===== config.mk =====
export PLATFORM = ihp-sg13g2
export DESIGN_NAME = instr_fetch_unit
export DESIGN_NICKNAME = d
export VERILOG_FILES = /design/src/rtl/instr_fetch_unit.sv
export SDC_FILE = /design/constraint.sdc
export NUM_CORES = 1
export LEC_CHECK = 0
export BUFFER_PORTS_ARGS = -buffer_cell sg13g2_buf_2
export CAP_MARGIN = 25
export CORE_UTILIZATION = 50
export CTS_BUF_LIST = sg13g2_buf_2 sg13g2_buf_4 sg13g2_buf_8
export DETAILED_ROUTE_END_ITERATION = 10
export PLACE_DENSITY = 0.91
export SYNTH_ARGS = -nofsm -noshare
export SYNTH_HDL_FRONTEND = slang
export SYNTH_SLANG_ARGS = --single-unit

===== constraint.sdc =====
create_clock -name clk -period 3.6 [get_ports clk]
set_input_delay 0 -clock clk [delete_from_list [all_inputs] [get_ports clk]]
set_output_delay 0 -clock clk [all_outputs]
set_load 0.005 [all_outputs]

===== src/rtl/instr_fetch_unit.sv =====
// Instruction sequencer: owns the PC, fetches over imem req/rvalid, presents decode fields.
// Optional fetch watchdog enabled by defining FETCH_TIMEOUT_EN.
module instr_fetch_unit #(
    parameter int unsigned            ADDR_WIDTH = 32,
    parameter logic [ADDR_WIDTH-1:0]  RESET_PC   = '0,
    parameter int unsigned            PC_STEP    = 4,
    parameter logic [5:0]             HALT_OP    = 6'h3F,
    parameter int unsigned            TIMEOUT    = 16
) (
    input  logic                  clk,
    input  logic                  reset_n,
    output logic                  imem_req,
    output logic [ADDR_WIDTH-1:0] imem_addr,
    input  logic                  imem_rvalid,
    input  logic [31:0]           imem_rdata,
    output logic [5:0]            op_code,
    output logic [5:0]            func_code,
    output logic [15:0]           imm16,
    output logic                  instr_valid,
    input  logic                  PC_WE,
    input  logic                  branch_taken,
    input  logic [ADDR_WIDTH-1:0] branch_target,
    input  logic                  mem_done,
    output logic [ADDR_WIDTH-1:0] pc,
    output logic [15:0]           instr_count,
    output logic                  halted,
    output logic                  fetch_err
);

    typedef enum logic [2:0] {
        S_IDLE,
        S_REQ,
        S_WAIT,
        S_EXEC,
        S_HALT
    } state_t;

    state_t                state_q, state_d;
    logic [ADDR_WIDTH-1:0] pc_q, pc_d;
    logic [31:0]           ir_q, ir_d;
    logic [15:0]           cnt_q, cnt_d;
    logic                  advance;
    logic [ADDR_WIDTH-1:0] next_pc;

    // Branch targets are forced word-aligned; the low bits are deliberately dropped.
    logic unused_target_bits;
    assign unused_target_bits = ^branch_target[1:0];

`ifdef FETCH_TIMEOUT_EN
    localparam int unsigned CW = $clog2(TIMEOUT + 1);
    logic          err_q, err_d;
    logic [CW-1:0] wcnt_q, wcnt_d;
`else
    localparam int unsigned UNUSED_TIMEOUT = TIMEOUT;
`endif

    assign advance = PC_WE || mem_done;
    assign next_pc = branch_taken ? {branch_target[ADDR_WIDTH-1:2], 2'b00}
                                  : pc_q + ADDR_WIDTH'(PC_STEP);

    always_ff @(posedge clk) begin
        if (!reset_n) begin
            state_q <= S_IDLE;
            pc_q    <= RESET_PC;
            ir_q    <= '0;
            cnt_q   <= '0;
`ifdef FETCH_TIMEOUT_EN
            err_q   <= 1'b0;
            wcnt_q  <= '0;
`endif
        end else begin
            state_q <= state_d;
            pc_q    <= pc_d;
            ir_q    <= ir_d;
            cnt_q   <= cnt_d;
`ifdef FETCH_TIMEOUT_EN
            err_q   <= err_d;
            wcnt_q  <= wcnt_d;
`endif
        end
    end

    always_comb begin
        state_d = state_q;
        pc_d    = pc_q;
        ir_d    = ir_q;
        cnt_d   = cnt_q;
`ifdef FETCH_TIMEOUT_EN
        err_d   = err_q;
        wcnt_d  = wcnt_q;
`endif
        unique case (state_q)
            S_IDLE: state_d = S_REQ;
            S_REQ: begin
                state_d = S_WAIT;
`ifdef FETCH_TIMEOUT_EN
                wcnt_d  = '0;
`endif
            end
            S_WAIT: begin
                if (imem_rvalid) begin
                    ir_d    = imem_rdata;
                    state_d = (imem_rdata[31:26] == HALT_OP) ? S_HALT : S_EXEC;
                end
`ifdef FETCH_TIMEOUT_EN
                // Retry the same pc once TIMEOUT wait cycles pass with no response.
                else if (wcnt_q == CW'(TIMEOUT - 1)) begin
                    err_d   = 1'b1;
                    state_d = S_REQ;
                end else begin
                    wcnt_d  = wcnt_q + 1'b1;
                end
`endif
            end
            S_EXEC: begin
                if (advance) begin
                    pc_d    = next_pc;
                    cnt_d   = cnt_q + 16'd1;
                    state_d = S_REQ;
                end
            end
            S_HALT: state_d = S_HALT;
            default: state_d = S_IDLE;
        endcase
    end

    assign imem_req    = (state_q == S_REQ);
    assign imem_addr   = pc_q;
    assign instr_valid = (state_q == S_EXEC);
    assign op_code     = instr_valid ? ir_q[31:26] : '0;
    assign func_code   = instr_valid ? ir_q[5:0]   : '0;
    assign imm16       = instr_valid ? ir_q[15:0]  : '0;
    assign pc          = pc_q;
    assign instr_count = cnt_q;
    assign halted      = (state_q == S_HALT);
`ifdef FETCH_TIMEOUT_EN
    assign fetch_err   = err_q;
`else
    assign fetch_err   = 1'b0;
`endif

endmodule


== Yosys cells after proc, flatten, opt, wreduce, memory -nomap -nowiden ==
Index checks and enable logic that the tools add are counted.

* Flip-flop bits (word level): 83
* Bits of input ports: 70
* Output and inout port bits: 112
* Logic and storage cells: 26

* Add/sub/neg operators: 2
* Equality and inequality tests: 7
* Multiplexer cells: 8
* Reductions and logical operators: 5

{| class="wikitable"
|+ Operators with widths
! kind !! count
|-
| $add A32 B3 Y32 const B || 1
|-
| $mux W32 || 1
|-
| $add A16 B1 Y16 const B || 1
|-
| $mux W16 || 1
|-
| $pmux W3 S5 || 1
|-
| $mux W6 || 2
|-
| $mux W3 || 3
|-
| $eq A3 B2 Y1 const B || 2
|-
| $eq A6 B6 Y1 const B || 1
|-
| $reduce_and A2 Y1 || 3
|-
| $eq A3 B1 Y1 const B || 1
|-
| $eq A3 B3 Y1 const B || 1
|-
| $logic_not A3 Y1 || 1
|-
| $ne A2 B1 Y1 const B || 1
|-
| $ne A2 B2 Y1 const B || 1
|-
| $logic_or A1 B1 Y1 || 1
|}

== Logic depth before layout (Yosys ltp) ==
Gate-level depths: netlist of run 1.

* Word-level depth: 4
* Mapped depth: 9
* Gate-level depth less buffers: 5

== Worst setup path before layout of run 1 ==
No wires, ideal clock.

* Path kind: register to register
* From: register pc_q[3] (netlist: imem_addr[3])
* To: register pc_q[24] (netlist: imem_addr[24])
* Setup time: 0.119 ns
* Arrival: 1.116 ns
* Required time: 3.481 ns
* Path slack: 2.365 ns
* Cell stages (with the launch flop): 9
* Buffers on the path: 3
* Clock period less this slack: 1.235 ns
* Cell sequence: dfrbpq_1 -> buf_8 -> nand4_1 -> buf_4 -> or3_1 -> buf_2 -> nor3_2 -> mux2_1 -> a21o_1

* Word-level cells in the longest chain between the ends: 2

{| class="wikitable"
|+ Ends and longest elaborated chain
! what !! RTL line !! source
|-
| start: declaration || 39 || <nowiki>logic [ADDR_WIDTH-1:0] pc_q, pc_d;</nowiki>
|-
| start signal: assignment || 73 || <nowiki>pc_q <= pc_d;</nowiki>
|-
| $add A32 B3 Y32 || 59 || <nowiki>: pc_q + ADDR_WIDTH'(PC_STEP);</nowiki>
|-
| $mux W32 || 58 || <nowiki>assign next_pc = branch_taken ? {branch_target[ADDR_WIDTH-1:2], 2'b00}</nowiki>
|}

No other way between the ends.
A chain may end at the register's enable or synchronous reset.

== Final worst setup path of run 1 ==
* From: register state_q[0]
* To: register pc_q[20] (netlist: imem_addr[20])

* Word-level cells in the longest chain between the ends: 2

{| class="wikitable"
|+ Ends and longest elaborated chain
! what !! RTL line !! source
|-
| start: declaration || 38 || <nowiki>state_t state_q, state_d;</nowiki>
|-
| start signal: assignment || 72 || <nowiki>state_q <= state_d;</nowiki>
|-
| $eq A3 B2 Y1 || 92 || <nowiki>unique case (state_q)</nowiki>
|-
| $reduce_and A2 Y1 (no line) || - ||
|}

No other way between the ends.

==> results of run 1 <==
==> placed cells by master, fill, tap and decap left out, types with 7 or more instances in the layout <==
cell type | synthesis | final
sg13g2_nand3_1 | 27 | 27
sg13g2_xor2_1 | 11 | 11
sg13g2_mux2_1 | 7 | 7
sg13g2_nand4_1 | 21 | 21
sg13g2_and4_1 | 7 | 7
sg13g2_nand2b_1 | 29 | 29
sg13g2_nand2_1 | 44 | 44
sg13g2_buf_8 | 6 | 16
sg13g2_buf_2 | 11 | 164
sg13g2_dfrbpq_1 | 71 | 71
sg13g2_nor3_1 | 13 | 13
sg13g2_nor2_1 | 38 | 38
sg13g2_inv_1 | 18 | 27
sg13g2_dlygate4sd3_1 | 0 | 58
sg13g2_o21ai_1 | 25 | 25
sg13g2_and2_1 | 34 | 34
sg13g2_buf_1 | 67 | 46
sg13g2_a22oi_1 | 9 | 9
sg13g2_tiehi | 1 | 71
sg13g2_a21o_1 | 8 | 8
sg13g2_nor4_1 | 12 | 12
sg13g2_a21oi_1 | 54 | 54
==> sequential cells by signal, indices dropped and copies added, names as in the netlist <==
name and count:
imem_addr 30, state_q 3, instr_count 16, ir_q 22
==> per-layer routing <==
layer | global-route usage [%] | up-vias | share of wire [%]
Metal3 | 14.21 | 209 | 40
Metal2 | 30.09 | 2171 | 55
Metal1 | - | 2385 | -
Metal4 | 0.3288 | 0 | 5.5
Metal5 | 0 | - | 0
==> timing repair <==
item | CTS | global route
hold buffers | 58 | 0
hold endpoints to repair | 54 | 0
setup buffers | 0 | 0
==> logic make-up after synthesis <==
group,after synthesis
simple gates,249
buf+inv,106
compound gates,101
flops,71
xor+xnor,16
mux,8
other cells,2
==> through the flow <==
step | worst slack, ps | hold WS, ps | cells | total power (uW)
after floorplan | 2365 | 105.8 | 627 | 1223
after global placement | 1921 | 174.0 | 749 | 1272
after detailed placement | 1854 | 183.7 | 749 | 1280
after CTS | 1639 | 2.638 | 833 | 1884
after global routing | 1446 | 27.22 | 833 | 1948
final | 1582 | 12.88 | 833 | 1884
==> layout make-up <==
| class | count | area [um2] |
|---|---|---|
| clock buffers | 17 | 391.9 |
| clock inverters | 9 | 48.99 |
| fillers | 707 | 4725 |
| inverters | 18 | 97.98 |
| multi-input cells | 374 | 3685 |
| flip-flops and latches | 71 | 3478 |
| tie cells | 76 | 551.6 |
| repair buffers | 268 | 2769 |
==> cells in the mapped netlist (all sizes together) (6+ instances only) <==
library cell / n
a21o: 8
a21oi: 54
a22oi: 9
and2: 34
and3: 6
and4: 7
buf: 88
dfrbpq: 71
inv: 18
mux2: 8
nand2: 44
nand2b: 29
nand3: 27
nand4: 21
nor2: 40
nor3: 15
nor4: 15
o21ai: 25
xor2: 11
==> where the power goes <==
group          internal (uW)  switching (uW)
Sequential              1100            18.5
Clock                    342             226
Combinational            100            94.9
==> critical path: stages (launching register included) <==
cell and delay, ps:
sg13g2_dfrbpq_1 250, sg13g2_nand3b_1 270, sg13g2_nor2_2 160, sg13g2_buf_1 160, sg13g2_buf_1 180, sg13g2_buf_1 180
sg13g2_nand2_1 120, sg13g2_o21ai_1 100, sg13g2_dlygate4sd3_1 400, sg13g2_a221oi_1 50
==> worst max-delay path by stage <==
stage                 start             to  slack (ps)  depth (start not counted)
6_report         state_q[0]  imem_addr[20]        1580                          9
5_1_grt          state_q[0]  imem_addr[20]        1450                          9
4_1_cts          state_q[0]  imem_addr[20]        1640                          9
3_5_place_dp     state_q[0]  imem_addr[16]        1850                          8
3_3_place_gp   imem_addr[5]  imem_addr[22]        1920                          6
2_1_floorplan  imem_addr[3]  imem_addr[24]        2370                          8
==> flow_summary.yaml, run 1 <==
power_and_ir_drop:
  leakage_power_uw: 0.3783
  p_per_area_mw_per_mm2: 170.9
  vdd_drop_max_mv: 4.294
synth:
  synth_largest_area_cell: "sg13g2_dfrbpq_1"
  synth_cell_area_mm2: 0.008061
  simple_gate_area_share_of_the_yosys_netlist_pct: 28.74
  synth_cell_types: 36
  yosys.area_share.xor_xnor_pct: 2.881
  synth-main-ff-cell: "sg13g2_dfrbpq_1"
  avgSynthCellArea_um2: 14.58
  synth_top_cells_by_area: "sg13g2_dfrbpq_1 43%, sg13g2_a21oi_1 6.1%, sg13g2_buf_1 6.0%"
  yosys.area.top_type_share_pct: 43.15
  main_combinational_cell_family_by_area_after_synthesis: "simple AND/OR/NAND/NOR gates"
  ys_warn_count: 1
  muxShareOfSynthArea_pct: 1.823
  yosys_register_bits: 71
  yosysSeqAreaShare_pct: 43.15
  netlist_instances: 553
  compound_cell_area_share_of_the_yosys_netlist_pct: 12.26
route:
  detail_route.drc_violations: 0
  dr_wl_metal4_mm: 1.161
  avgViaCountPerCell: 5.720
  dr_wl_metal3_mm: 8.319
  drt_first_iter_violations: 368
  totalWireLength_mm: 20.96
  dr.pass1.iters: 4
  routedWlPerCell_um: 25.16
  route.layer.metal2.wl_mm: 11.48
  drtAntennaViolNets: 0
  vias: 4765
min_path:
  whs_endpoint: "imem_addr[3]"
  hold_path_startpoint: "branch_target[3]"
  hold-path-cell-count: 5
  holdCritPathClass: "input pin to register"
placement:
  dpl-instance-area_mm2: 0.009634
  dpl.hpwl_mm: 14.91
  port-buffer-count: 164
  gp_congestion: 0.5567
sta:
  pins_over_their_fanout_limit: 1
  slew_headroom_pct: 82.23
  hold_violations: 0
  finalClockSkew_ps: 3.919
  unrepaired_setup_endpoints_after_global_routing: "false"
  final.setup.tns_ps: 0
  timing.final.max_slew_violations: 0
  post-route-period-util_pct: 56.06
  period_needed_ps: 2018
  worstMarginPinSlew_ps: 445.6
  max_freq_mhz: 495.5
  setup-violations-final: 0
setup_path:
  critPathMaxFanout: 8
  critical_path_required_ps: 3790
  r2r-start: "state_q[0]"
  critical_path.endpoint_type: "register"
  crit-reg2reg-capture: "imem_addr[20]"
  crit_start_category: "register"
  ff2ff_setup_slack_ps: 1580
  timing.setup.critical_path_class: "register to register"
  cp_data_arrival_time_ps: 2210
  timing.reg2reg.worst_path_depth: 9
run:
  max_cap_violations: 0
layout:
  antennaDiodeCount: 0
  final_layout_size_suffix_gt1_share_pct: 22.93
  finish.net_count: 896
  area_growth_pct: 36.73
  final_design_area_no_fill_mm2: 0.01102
  post-route-util_pct: 70.00
clocking:
  clock_tree.buffer_depth: 2
  cts_tree: "built"
  cts_resized: 0
  htree_num_levels: 4
  clock_sink_count: 71
  cts-buffers-inserted: 17
  ctsRootBufferMaster: "sg13g2_buf_4"
  worst_skew_pair.late_latency_ps: 330
  path_clk_slew_ps: 40
floorplanning:
  core_region_area_mm2: 0.01575
  die_area_mm2: 0.02624
  std_cell_rows: 33
  initial_utilization_pct: 51.19
  floorplan.die.width_um: 162.0
  io-pin-count: 182
  die_h_um: 162.0
  tapCellCount: 0
global_route:
  grt_pass1_vias: 4587
  global_route.usage.total_pct: 10.68
  largest_net_degree_at_the_start_of_global_routing: 17
  grt_remaining_overflow: 0
  grt_first_pass_wirelength_mm: 32.08
  number_of_antenna_violations_at_the_first_check_in_global_routing: 0
run_status:
  run_status: "finished with violations"
  violations: "max-fanout violations"
Note: power is estimated with default switching activity, not from simulation.
==> inputs of run 2 (changes only) <==
--- a/config.mk
+++ b/config.mk
@@ -5,12 +5,13 @@
 export SDC_FILE = /design/constraint.sdc
 export NUM_CORES = 1
 export LEC_CHECK = 0
+export ABC_AREA = 1
 export BUFFER_PORTS_ARGS = -buffer_cell sg13g2_buf_2
 export CAP_MARGIN = 25
 export CORE_UTILIZATION = 50
 export CTS_BUF_LIST = sg13g2_buf_2 sg13g2_buf_4 sg13g2_buf_8
 export DETAILED_ROUTE_END_ITERATION = 10
-export PLACE_DENSITY = 0.91
+export PLACE_DENSITY = 0.93
 export SYNTH_ARGS = -nofsm -noshare
 export SYNTH_HDL_FRONTEND = slang
 export SYNTH_SLANG_ARGS = --single-unit
==> constraint.sdc (replaced) <==
create_clock -name clk -period 2 [get_ports clk]
set_input_delay 0 -clock clk [delete_from_list [all_inputs] [get_ports clk]]
set_output_delay 0 -clock clk [all_outputs]
set_load 0.005 [all_outputs]
==> flow_summary.yaml, run 2 <==
clocking:
  worst_skew_pair.late_latency_ps: 330
  clock_sink_count: 71
  clock_tree.buffer_depth: 2
  cts_tree: "built"
  htree_num_levels: 4
  path_clk_slew_ps: 40
  cts-buffers-inserted: 17
  ctsRootBufferMaster: "sg13g2_buf_4"
floorplanning:
  initial_utilization_pct: 51.75
  core_region_area_mm2: 0.01412
  die_h_um: 155.9
  tapCellCount: 0
  die_area_mm2: 0.02430
  io-pin-count: 182
  std_cell_rows: 31
  floorplan.die.width_um: 155.9
global_route:
  grt.metal4_usage_pct: 0.7895
  grt_pass1_vias: 4883
  grt_util_metal3_pct: 14.28
  largest_net_degree_at_the_start_of_global_routing: 17
  grt_first_pass_wirelength_mm: 34.06
  global_route.usage.total_pct: 12.38
  grt_remaining_overflow: 0
  grt_most_used_layer: "Metal2"
  number_of_antenna_violations_at_the_first_check_in_global_routing: 0
  grt_util_metal2_pct: 37.26
setup_path:
  crit_start_category: "register"
  critical_path_required_ps: 2200
  critical_path.endpoint_type: "register"
  cp_data_arrival_time_ps: 2490
  ff2ff_setup_slack_ps: -290
  timing.setup.critical_path_class: "register to register"
  critPathMaxFanout: 3
  cpMostUsedCell: "sg13g2_nand2_2"
  peak_per_stage_delay_on_the_critical_path_ps: 200
  timing.critical_path.slowest_stage_cell: "sg13g2_dfrbpq_2"
sta:
  post-route-period-util_pct: 114.5
  timing.final.max_slew_violations: 0
  pins_over_their_fanout_limit: 1
  post-route-worst-setup-slack_ps: -290.3
  period_needed_ps: 2290
  final.setup.tns_ps: -1960
  max_freq_mhz: 436.6
  setup-violations-final: 11
  hold_violations: 0
  worstMarginPinSlew_ps: 418.3
  finalClockSkew_ps: 5.793
  slew_headroom_pct: 83.32
  unrepaired_setup_endpoints_after_global_routing: "true"
layout:
  final_layout_size_suffix_gt1_share_pct: 28.32
  finish.cell_count_without_fillers: 918
  final_design_area_no_fill_mm2: 0.01142
  mostFrequentLayoutCells: "176 x sg13g2_buf_2, 119 x sg13g2_buf_1, 71 x sg13g2_tiehi"
  area_growth_pct: 56.27
  max_reg_flops: 30
  layout.cells.most_common: "sg13g2_buf_2"
  finish.net_count: 975
  post-route-util_pct: 80.88
  antennaDiodeCount: 0
route:
  vias: 5106
  routedWlPerCell_um: 24.52
  dr.pass1.iters: 5
  drtAntennaViolNets: 0
  drt_first_iter_violations: 646
  dr_wl_metal3_mm: 7.607
  avgViaCountPerCell: 5.562
  detail_route.drc_violations: 0
  dr_wl_metal4_mm: 2.010
  route.layer.metal2.wl_mm: 12.86
  totalWireLength_mm: 22.51
placement:
  port-buffer-count: 164
  dp_cells: 750
  dpl-instance-area_mm2: 0.009239
  gp_congestion: 0.5588
  dpl.hpwl_mm: 14.30
  placement.setup.worst_slack_ps: -158.1
synth:
  netlist_instances: 523
  yosys.area_share.xor_xnor_pct: 0.9933
  muxShareOfSynthArea_pct: 0
  synthMostInstantiatedCell: "sg13g2_dfrbpq_1"
  most_used_standard_cells_in_the_synthesized_netlist: "71 x sg13g2_dfrbpq_1, 66 x sg13g2_a21oi_1, 57 x sg13g2_buf_1"
  ys_warn_count: 1
  yosys_register_bits: 71
  synth_cell_types: 31
  synth_largest_area_cell: "sg13g2_dfrbpq_1"
  simple_gate_area_share_of_the_yosys_netlist_pct: 21.48
  synth-main-ff-cell: "sg13g2_dfrbpq_1"
  compound_cell_area_share_of_the_yosys_netlist_pct: 16.64
  yosys.area.top_type_share_pct: 47.60
  avgSynthCellArea_um2: 13.97
  synth_cell_area_mm2: 0.007307
  synth_top_cells_by_area: "sg13g2_dfrbpq_1 48%, sg13g2_a21oi_1 8.2%, sg13g2_o21ai_1 6.2%"
  yosysSeqAreaShare_pct: 47.60
  main_combinational_cell_family_by_area_after_synthesis: "simple AND/OR/NAND/NOR gates"
run:
  max_cap_violations: 0
min_path:
  holdCritPathClass: "input pin to register"
power_and_ir_drop:
  vdd_drop_max_mv: 10.79
  leakage_power_uw: 0.2714
  p_per_area_mw_per_mm2: 353.5
run_status:
  run_status: "finished with violations"
  violations: "max-fanout violations, negative setup slack"
run 2: cell count changes after synthesis, sizes merged, moves of 13 or more:
cell and delta:
inv +46, and2 -33, o21ai +25, buf -23
nor4 -15, nand4 -14, a21oi +13, nor2 +13
run 2: metrics by stage:
| step | hold slack, ps | total power, uW |
|---|---|---|
| after global routing | 235.5 | 4200 |
| after CTS | 196.6 | 4003 |
| after floorplan | 121.8 | 2553 |
| final | 233.8 | 4036 |
| after detailed placement | 207.9 | 2758 |
| after global placement | 190.9 | 2726 |
run 2: area by class of cell:
cell class                 instances  area [um2]
clock buffer                      23       446.3
multi-input combinational        320        2952
inverter                          64       419.1
tie                               76       551.6
sequential                        71        3489
fill                             521        2700
clock inverter                     9       48.99
timing repair buffer             355        3511
run 2: worst paths after layout:
path                                 start               to  depth (start not counted)
worst max-delay path            state_q[1]  instr_count[15]                         36
worst min-delay path                 PC_WE     imem_addr[4]                          6
worst max register to register  state_q[1]  instr_count[15]                         36
worst min register to register     ir_q[5]          ir_q[5]                          2
run 2: power by group:
group	switching (uW)	total, uW	internal (uW)
registers	68.0	2200	2140
logic	389	727	338
clock network	433	1110	673
total	890	4040	3150
run 2: timing repair:
item	4_1_cts	5_1_grt
resized for setup	5	25
hold endpoints to repair	56	0
hold buffers	61	0
endpoints found under the setup margin	8	54
setup buffers	94	16
pin swaps	4	17
run 2: cells by family after synthesis:
| logic type | Yosys count |
|---|---|
| flops | 71 |
| other cells | 2 |
| xor+xnor | 5 |
| simple gates | 187 |
| compound gates | 128 |
| buf+inv | 130 |
run 2: critical path: cells and delay by family (launching register included):
kind	cells	cell delay, ps
AO/OA/AOI/OAI	2	180
flip-flops	1	200
buffers and inverters	17	720
AND/OR/NAND/NOR	17	1030
run 2: layer usage:
layer   up-vias  part of all wire (%)
Metal1     2427                     -
Metal2     2335                    57
Metal3      338                    34
Metal4        6                   8.9
Metal5        -                  0.14
